$ cat src/rtl/alu_pkg.sv
// alu_pkg: op codes and FSM state encoding shared by the ALU control decoder and the execute stage
package alu_pkg;
    localparam logic [3:0] ALU_ADD         = 4'd0;
    localparam logic [3:0] ALU_SUB         = 4'd1;
    localparam logic [3:0] ALU_AND         = 4'd2;
    localparam logic [3:0] ALU_OR          = 4'd3;
    localparam logic [3:0] ALU_XOR         = 4'd4;
    localparam logic [3:0] ALU_NOR         = 4'd5;
    localparam logic [3:0] ALU_SLL         = 4'd6;
    localparam logic [3:0] ALU_SRL         = 4'd7;
    localparam logic [3:0] ALU_ILLEGAL_MIN = 4'd8;

    typedef enum logic [1:0] {
        ST_IDLE,
        ST_SHIFT,
        ST_DONE
    } state_t;
endpackage

$ cat src/rtl/alu_core_comb.sv
// alu_core_comb: single-cycle add/sub/and/or/xor/nor with signed overflow; other op codes give 0
module alu_core_comb
    import alu_pkg::*;
#(
    parameter int DW = 32
) (
    input  logic [3:0]    op,
    input  logic [DW-1:0] a,
    input  logic [DW-1:0] b,
    output logic [DW-1:0] res,
    output logic          ovf
);
    logic          sub;
    logic          arith;
    logic [DW-1:0] b_eff;
    logic [DW-1:0] sum;

    assign sub   = op == ALU_SUB;
    assign arith = op == ALU_ADD || sub;
    assign b_eff = sub ? ~b : b;
    assign sum   = a + b_eff + DW'(sub);
    assign res   = arith         ? sum
                 : op == ALU_AND ? a & b
                 : op == ALU_OR  ? a | b
                 : op == ALU_XOR ? a ^ b
                 : op == ALU_NOR ? ~(a | b)
                 : '0;
    assign ovf   = arith && a[DW-1] == b_eff[DW-1] && sum[DW-1] != a[DW-1];
endmodule

$ cat src/rtl/alu_exec_seq.sv
// alu_exec_seq: valid/ready execute-stage ALU with a one-bit-per-cycle iterative shifter
module alu_exec_seq
    import alu_pkg::*;
#(
    parameter int DW  = 32,
    parameter int SHW = 5
) (
    input  logic           clk,
    input  logic           rst_n,
    input  logic           in_valid,
    output logic           in_ready,
    input  logic [3:0]     alu_ctrl,
    input  logic [DW-1:0]  a,
    input  logic [DW-1:0]  b,
    input  logic [SHW-1:0] shamt,
    output logic           out_valid,
    input  logic           out_ready,
    output logic [DW-1:0]  result,
    output logic           zero,
    output logic           ovf,
    output logic           illegal
);
    state_t         state;
    state_t         state_nx;
    logic [DW-1:0]  sh_reg;
    logic [DW-1:0]  sh_nx;
    logic [DW-1:0]  core_res;
    logic [DW-1:0]  acc_res;
    logic [SHW-1:0] cnt;
    logic           sh_left;
    logic           core_ovf;
    logic           is_shift;
    logic           illegal_op;
    logic           start_shift;
    logic           accept;
    logic           last_shift;

    alu_core_comb #(.DW(DW)) u_core (
        .op  (alu_ctrl),
        .a   (a),
        .b   (b),
        .res (core_res),
        .ovf (core_ovf)
    );

    assign is_shift    = alu_ctrl == ALU_SLL || alu_ctrl == ALU_SRL;
    assign illegal_op  = alu_ctrl >= ALU_ILLEGAL_MIN;
    assign start_shift = is_shift && shamt != '0;
    assign accept      = in_valid && in_ready;
    assign acc_res     = is_shift ? b : core_res;
    assign sh_nx       = sh_left ? sh_reg << 1 : sh_reg >> 1;
    assign last_shift  = state == ST_SHIFT && cnt == SHW'(1);

    // handshake outputs and next state; a completed result may be replaced in the same cycle it is taken
    always_comb begin
        in_ready  = rst_n && (state == ST_IDLE || (state == ST_DONE && out_ready));
        out_valid = rst_n && state == ST_DONE;
        state_nx  = state;
        if (accept) state_nx = start_shift ? ST_SHIFT : ST_DONE;
        else if (state == ST_SHIFT) state_nx = last_shift ? ST_DONE : ST_SHIFT;
        else if (state == ST_DONE && out_ready) state_nx = ST_IDLE;
    end

    // state, shift register/counter and the held result with its flags
    always_ff @(posedge clk) begin
        if (!rst_n) begin
            state   <= ST_IDLE;
            sh_reg  <= '0;
            cnt     <= '0;
            sh_left <= 1'b0;
            result  <= '0;
            zero    <= 1'b0;
            ovf     <= 1'b0;
            illegal <= 1'b0;
        end else begin
            state <= state_nx;
            if (accept && start_shift) begin
                sh_reg  <= b;
                cnt     <= shamt;
                sh_left <= alu_ctrl == ALU_SLL;
            end else if (accept) begin
                result  <= acc_res;
                zero    <= acc_res == '0;
                ovf     <= core_ovf;
                illegal <= illegal_op;
            end else if (state == ST_SHIFT) begin
                sh_reg <= sh_nx;
                cnt    <= cnt - SHW'(1);
                if (last_shift) begin
                    result  <= sh_nx;
                    zero    <= sh_nx == '0;
                    ovf     <= 1'b0;
                    illegal <= 1'b0;
                end
            end
        end
    end
endmodule
$ cat config.mk
export PLATFORM = asap7
export DESIGN_NAME = alu_exec_seq
export DESIGN_NICKNAME = d
export VERILOG_FILES = /design/src/rtl/alu_pkg.sv /design/src/rtl/alu_core_comb.sv /design/src/rtl/alu_exec_seq.sv
export SDC_FILE = /design/constraint.sdc
export NUM_CORES = 1
export LEC_CHECK = 0
export BUFFER_PORTS_ARGS = -buffer_cell BUFx2_ASAP7_75t_R
export CAP_MARGIN = 20
export CORE_ASPECT_RATIO = 0.8
export CORE_MARGIN = 1.5
export CORE_UTILIZATION = 65
export CORNER = WC
export DETAILED_ROUTE_END_ITERATION = 16
export PLACE_DENSITY = 0.87
export SLEW_MARGIN = 20
export SYNTH_ARGS = -nofsm -noshare
export SYNTH_HDL_FRONTEND = slang
export SYNTH_SLANG_ARGS = --single-unit
$ cat constraint.sdc
# times in ps, capacitances in fF
create_clock -name clk -period 1980 [get_ports clk]
set_input_delay 297 -clock clk [delete_from_list [all_inputs] [get_ports clk]]
set_output_delay 297 -clock clk [all_outputs]
set_load 10 [all_outputs]
==> results of run 1 <==
-- metrics by stage --
step           area, um2  power, uW  utilization (%)  cells
2_1_floorplan        176        117                -   1620
3_3_place_gp         174        125             65.1   1665
3_5_place_dp         174        126             65.1   1665
4_1_cts              176        151             65.8   1681
5_1_grt              177        156             66.1   1685
6_report             177        153             66.1   1685
-- cell families (layout without fill, tap and decap cells) --
| group | count (synthesis) | count (layout) |
|---|---|---|
| and+or+nand+nor | 549 | 549 |
| DFF | 75 | 75 |
| adders and majority gates | 2 | 2 |
| xor gates and xnor gates | 69 | 69 |
| AOI/OAI and AO/OA | 582 | 582 |
| buffers and inverters | 343 | 300 |
-- per-layer routing --
metal | part of all wire (%) | vias to the layer above | track usage [%]
M4 | 18 | 147 | 4.67
M3 | 46 | 1504 | 25.6
M6 | 0 | 0 | 0
M5 | 2.0 | 0 | 1.72
M2 | 34 | 8155 | 34.5
M1 | - | 5691 | -
M7 | 0 | - | 0
-- placed cells by master (no fill, tap or decap), types with 45 or more instances in the layout --
cell / n
NAND2x1: 82
NOR2x1: 50
DFFHQNx1: 75
AND3x1: 76
OR3x1: 45
OA211x2: 116
BUFx2: 129
XNOR2x2: 63
OR2x2: 56
OA21x2: 71
AND2x2: 118
AO21x1: 201
INVx1: 146
-- where the power goes --
group | internal (uW) | switching (uW)
clock network | 12.4 | 14.1
logic | 36.7 | 46.3
registers | 39.5 | 1.69
total | 88.6 | 62.1
-- worst reg2reg max path, stage by stage, from the launching register on --
cell and delay, ps:
DFFHQNx1 96, OA211x2 79, NAND2x1 21, BUFx2 110, NOR2x1 89, AOI21x1 134
BUFx2 135, NOR2x1 49, AO21x1 45, AOI211x1 28
-- cell type report --
type / instances / area [um2]
clock buffers: 11 / 1.47
well taps: 108 / 3.15
multi-input cells: 1202 / 133
clock inverters: 5 / 0.510
repair buffers: 136 / 10.4
inverters: 148 / 6.53
fillers: 1421 / 90.7
flip-flops and latches: 75 / 21.9
-- final timing paths --
| check | from | to | slack [ps] | depth (start not counted) |
|---|---|---|---|---|
| worst max-delay path | alu_ctrl[1] | zero | 808 | 14 |
| worst min-delay path | result[6] | result[6] | 85 | 1 |
| worst max register to register | state[0] | result[30] | 1166 | 9 |
| worst min register to register | result[6] | result[6] | 85 | 1 |
==> impl_metrics.yaml, run 1 <==
worst_setup_path:
  crit_path_end_kind: "register"
  critPathMaxFanout: 39
  path_cells: "BUFx3 -> INVx3 -> BUFx2 -> AND5x1 -> OR4x1 -> NOR2x1 -> AO21x1 -> AO221x1 -> AOI221x1 -> XNOR2x2 -> AOI22x1 -> AND5x1 -> AND3x1 -> OA21x2"
  worstSetupPathType: "in2reg"
  arrival_ps: 1247
  cp_top_family: "buffers and inverters"
  cpMostUsedCell: "AND5x1"
  critical-path-max-stage-delay_ps: 145
  cp_slowest_cell: "BUFx2"
  crit_required_ps: 2055
  worstPathBufferInverterCount: 3
  cp-start-kind: "primary input"
synthesis:
  synth-async-reset-ratio_pct: 0
  synth.top_cell.area_share_pct: 12.4
  synth.area.top_cells: "DFFHQNx1 12%, AO21x1 10%, OA211x2 7.7%"
  yosys_warnings: 1
  ys_types: 46
  synth_fa_ha_area_share_pct: 0.190
  synth_comb_area_leader: "compound AO/OA/AOI/OAI gates"
  synth_compound_area_share_pct: 39.6
  syn_inst: 1620
  synth_top_area_cell: "DFFHQNx1"
  postSynthAreaPerCell_um2: 0.109
  synth_nets: 1698
  synth_area_um2: 176
  ys_seq_area_share_pct: 12.4
  ys_seq_elements: 75
  synth_most_common_cell: "AO21x1"
  synth_commonest_cells: "201 x AO21x1, 180 x BUFx2, 147 x INVx1"
  synth-simple-area-share_pct: 29.3
  synthXorXnorAreaFrac_pct: 6.29
  synth_flop_cell: "DFFHQNx1"
power_and_ir_drop:
  power_density_nw_per_um2: 863
  p_leak_uw: 2.07
  ir_worst_vdd_mv: 0.455
sta:
  final_max_slew_viol_count: 0
  fin_ws_ps: 808
  setup-violations-final: 0
  post-route-min-period_ps: 1172
  finalCritPeriodShare_pct: 59.2
  max_slew_margin_pct: 20.6
  worstMarginPinSlew_ps: 254
  fin_setup_tns_ps: 0
  rsz0062_at_grt: "no"
  finalHoldViolations: 0
  whs_ps: 85.2
  skew_ps: 8.11
  fmax_mhz: 854
flow_run:
  drv_cap: 0
floorplan:
  pin_count: 114
  start_util_pct: 65.8
  fp.dieH_um: 17.7
  die_area_um2: 380
  rows: 54
  die_w_um: 21.4
  core_region_area_um2: 268
global_routing:
  grt_pass1_vias: 12910
  grt_pass1_wl_mm: 6.86
  grt_max_degree: 54
  grtUsageTotal_pct: 13.7
  overflow: 0
cts:
  cts.path.max_buffers: 2
  postCtsSetupBuffers: 0
  h-tree-depth: 3
  clock_latency_ps: 96
  cts_root_buf: "BUFx4"
  cts.sinks: 75
  cts_buffers: 9
  cts_hold_buf: 0
  post_cts_resized: 0
  cts_tree: "done"
  path_clk_slew_ps: 41
detailed_routing:
  drt-initial-drc-count: 508
  route.vias.total: 15497
  wirelength_mm: 4.56
  antenna_left: 0
  wl_m3_mm: 2.08
  firstDrtPassIters: 4
  route.m4.wl_um: 831
  wl_per_cell_um: 2.70
  wl_m2_mm: 1.56
  drc: 0
  via_per_inst: 9.20
final_layout:
  nets: 1650
  syn_to_final_growth_pct: 0.389
  drive_gt1_share_pct: 40.9
  insertedDiodeCount: 0
placement:
  place_congestion: 0.627
  port_buffers: 113
  pre_cts_ws_ps: 708
  hpwl_mm: 3.44
min_path:
  hold_class: "reg2reg"
run_status:
  status: "finished clean"
Power figures use the tool's default switching activity.
==> run 2, diff against run 1 <==
Settings changed: CORE_UTILIZATION 65 to 62, PLACE_DENSITY 0.87 to 0.84.
Clock period 1980 ps to 1205 ps, I/O delays scaled along.
==> run 2 against run 1 <==
  * Final area grew 0.16%
  * Die area up 4.1%
  * Worst setup slack worse by 580 ps
  * Total power up 64%
  * Sequential power up 64%
  * Highest routed layer is now M6
==> impl_metrics.yaml, run 2 (synthesis gave the netlist of run 1 again) <==
global_routing:
  grtUsageTotal_pct: 13.4
  use_m2_pct: 34.1
  use_m4_pct: 4.95
  grt_pass1_wl_mm: 6.96
  grt_max_degree: 66
  grt_pass1_vias: 13049
  use_m3_pct: 24.6
  overflow: 0
  busiest_layer: "M2"
cts:
  h-tree-depth: 3
  cts_root_buf: "BUFx4"
  post_cts_resized: 0
  path_clk_slew_ps: 36
  cts_tree: "done"
  cts.sinks: 75
  postCtsSetupBuffers: 0
  clock_latency_ps: 96
  cts_hold_buf: 0
  cts_buffers: 9
  cts.path.max_buffers: 2
placement:
  place_inst: 1675
  hpwl_mm: 3.44
  port_buffers: 113
  place_congestion: 0.618
sta:
  fmax_mhz: 1020
  fin_setup_tns_ps: 0
  setup-violations-final: 0
  worstMarginPinSlew_ps: 227
  skew_ps: 7.61
  finalCritPeriodShare_pct: 81.0
  rsz0062_at_grt: "no"
  post-route-min-period_ps: 976
  finalHoldViolations: 0
  final_max_slew_viol_count: 0
  max_slew_margin_pct: 29.0
worst_setup_path:
  cp_slowest_cell: "AND2x2"
  worstSetupPathType: "in2reg"
  rr_worst_depth: 9
  cp-start-kind: "primary input"
  worstPathBufferInverterCount: 3
  arrival_ps: 1052
  critPathMaxFanout: 31
  cp_top_family: "simple AND/OR/NAND/NOR gates"
  path_cells: "BUFx2 -> BUFx2 -> INVx1 -> AND2x2 -> OA21x2 -> AO21x1 -> AO22x1 -> AOI22x1 -> AND5x1 -> AND5x1 -> AND4x1 -> AND5x1 -> AND3x1 -> OA21x2"
  cpMostUsedCell: "AND5x1"
  crit_required_ps: 1281
  cp.depth: 14
  critical-path-max-stage-delay_ps: 129
  crit_path_end_kind: "register"
detailed_routing:
  wl_m3_mm: 2.03
  drt-initial-drc-count: 451
  drc: 0
  route.m4.wl_um: 837
  wl_per_cell_um: 2.71
  route.vias.total: 15467
  antenna_left: 0
  via_per_inst: 9.15
  wirelength_mm: 4.58
  wl_m2_mm: 1.63
  firstDrtPassIters: 4
final_layout:
  insertedDiodeCount: 0
  layout_common_cells: "201 x AO21x1, 146 x INVx1, 132 x BUFx2, 118 x AND2x2, 116 x OA211x2"
  drive_gt1_share_pct: 41.0
  final_common_cell: "AO21x1"
  fillers: 1529
  multi_input_area_um2: 133
  nets: 1654
  syn_to_final_growth_pct: 0.554
  final-seq-area_um2: 21.9
  fin_cells: 1691
power_and_ir_drop:
  ir_worst_vdd_mv: 0.715
  power_density_nw_per_um2: 1410
  p_leak_uw: 2.06
  p_clk_share_pct: 17.4
  p_switching_uw: 101
  switching_share_pct: 40.3
  comb_power_share_pct: 55.4
  seq_power_share_pct: 27.2
  intPower_uw: 147
floorplan:
  core_region_area_um2: 279
  die_area_um2: 395
  die_w_um: 21.9
  rows: 55
  start_util_pct: 63.2
  pin_count: 114
  fp.dieH_um: 18.1
min_path:
  holdPathStages: 1
  hold_class: "reg2reg"
run_status:
  status: "finished clean"
flow_run:
  drv_cap: 0
run 2: cell types whose count changed in the layout (fill, tap and decap cells not counted):
cell / previous run / this run
BUFx2: 129 / 132
BUFx5: 0 / 1
INVx6: 2 / 0
BUFx4f: 1 / 0
INVx3: 3 / 4
BUFx3: 2 / 4
run 2: final timing paths:
check               end         from  slack (ps)
max                zero  alu_ctrl[2]         229
min           result[6]    result[6]          85
max reg2reg  result[18]     state[0]         499
min reg2reg   result[6]    result[6]          85
run 2: area by class of cell:
type / instances / share of cell area (%)
sequential: 75 / 12.3
tap: 110 / 1.81
clock buffer: 12 / 0.921
inverter: 148 / 3.69
timing repair buffer: 140 / 5.99
multi-input combinational: 1202 / 75.1
clock inverter: 4 / 0.197
run 2: power groups by stage:
stage	combinational [uW]	clock [uW]	sequential [uW]
detailed placement	136	0	70.3
CTS	137	43.5	67.9
global placement	135	0	70.2
global route	143	45.5	68.1
finish	138	43.6	67.9
floorplan	121	0	69.9
run 2: metrics by stage:
stage | util [%] | hold slack, ps | setup slack [ps] | power [uW] | cell area (um2)
after floorplan | - | 82.5 | 131 | 191 | 176
after global placement | 62.7 | 85.6 | 159 | 205 | 175
after detailed placement | 62.8 | 84.7 | 142 | 206 | 175
after CTS | 63.5 | 86.1 | 246 | 248 | 177
after global routing | 63.5 | 89.9 | 220 | 256 | 177
final | 63.5 | 85.4 | 229 | 250 | 177
run 2: routing by layer:
| metal | vias up | part of all wire [%] |
|---|---|---|
| M7 | - | 0 |
| M4 | 122 | 18 |
| M6 | 0 | 0.066 |
| M3 | 1511 | 44 |
| M5 | 2 | 1.7 |
| M2 | 8133 | 36 |
| M1 | 5699 | - |
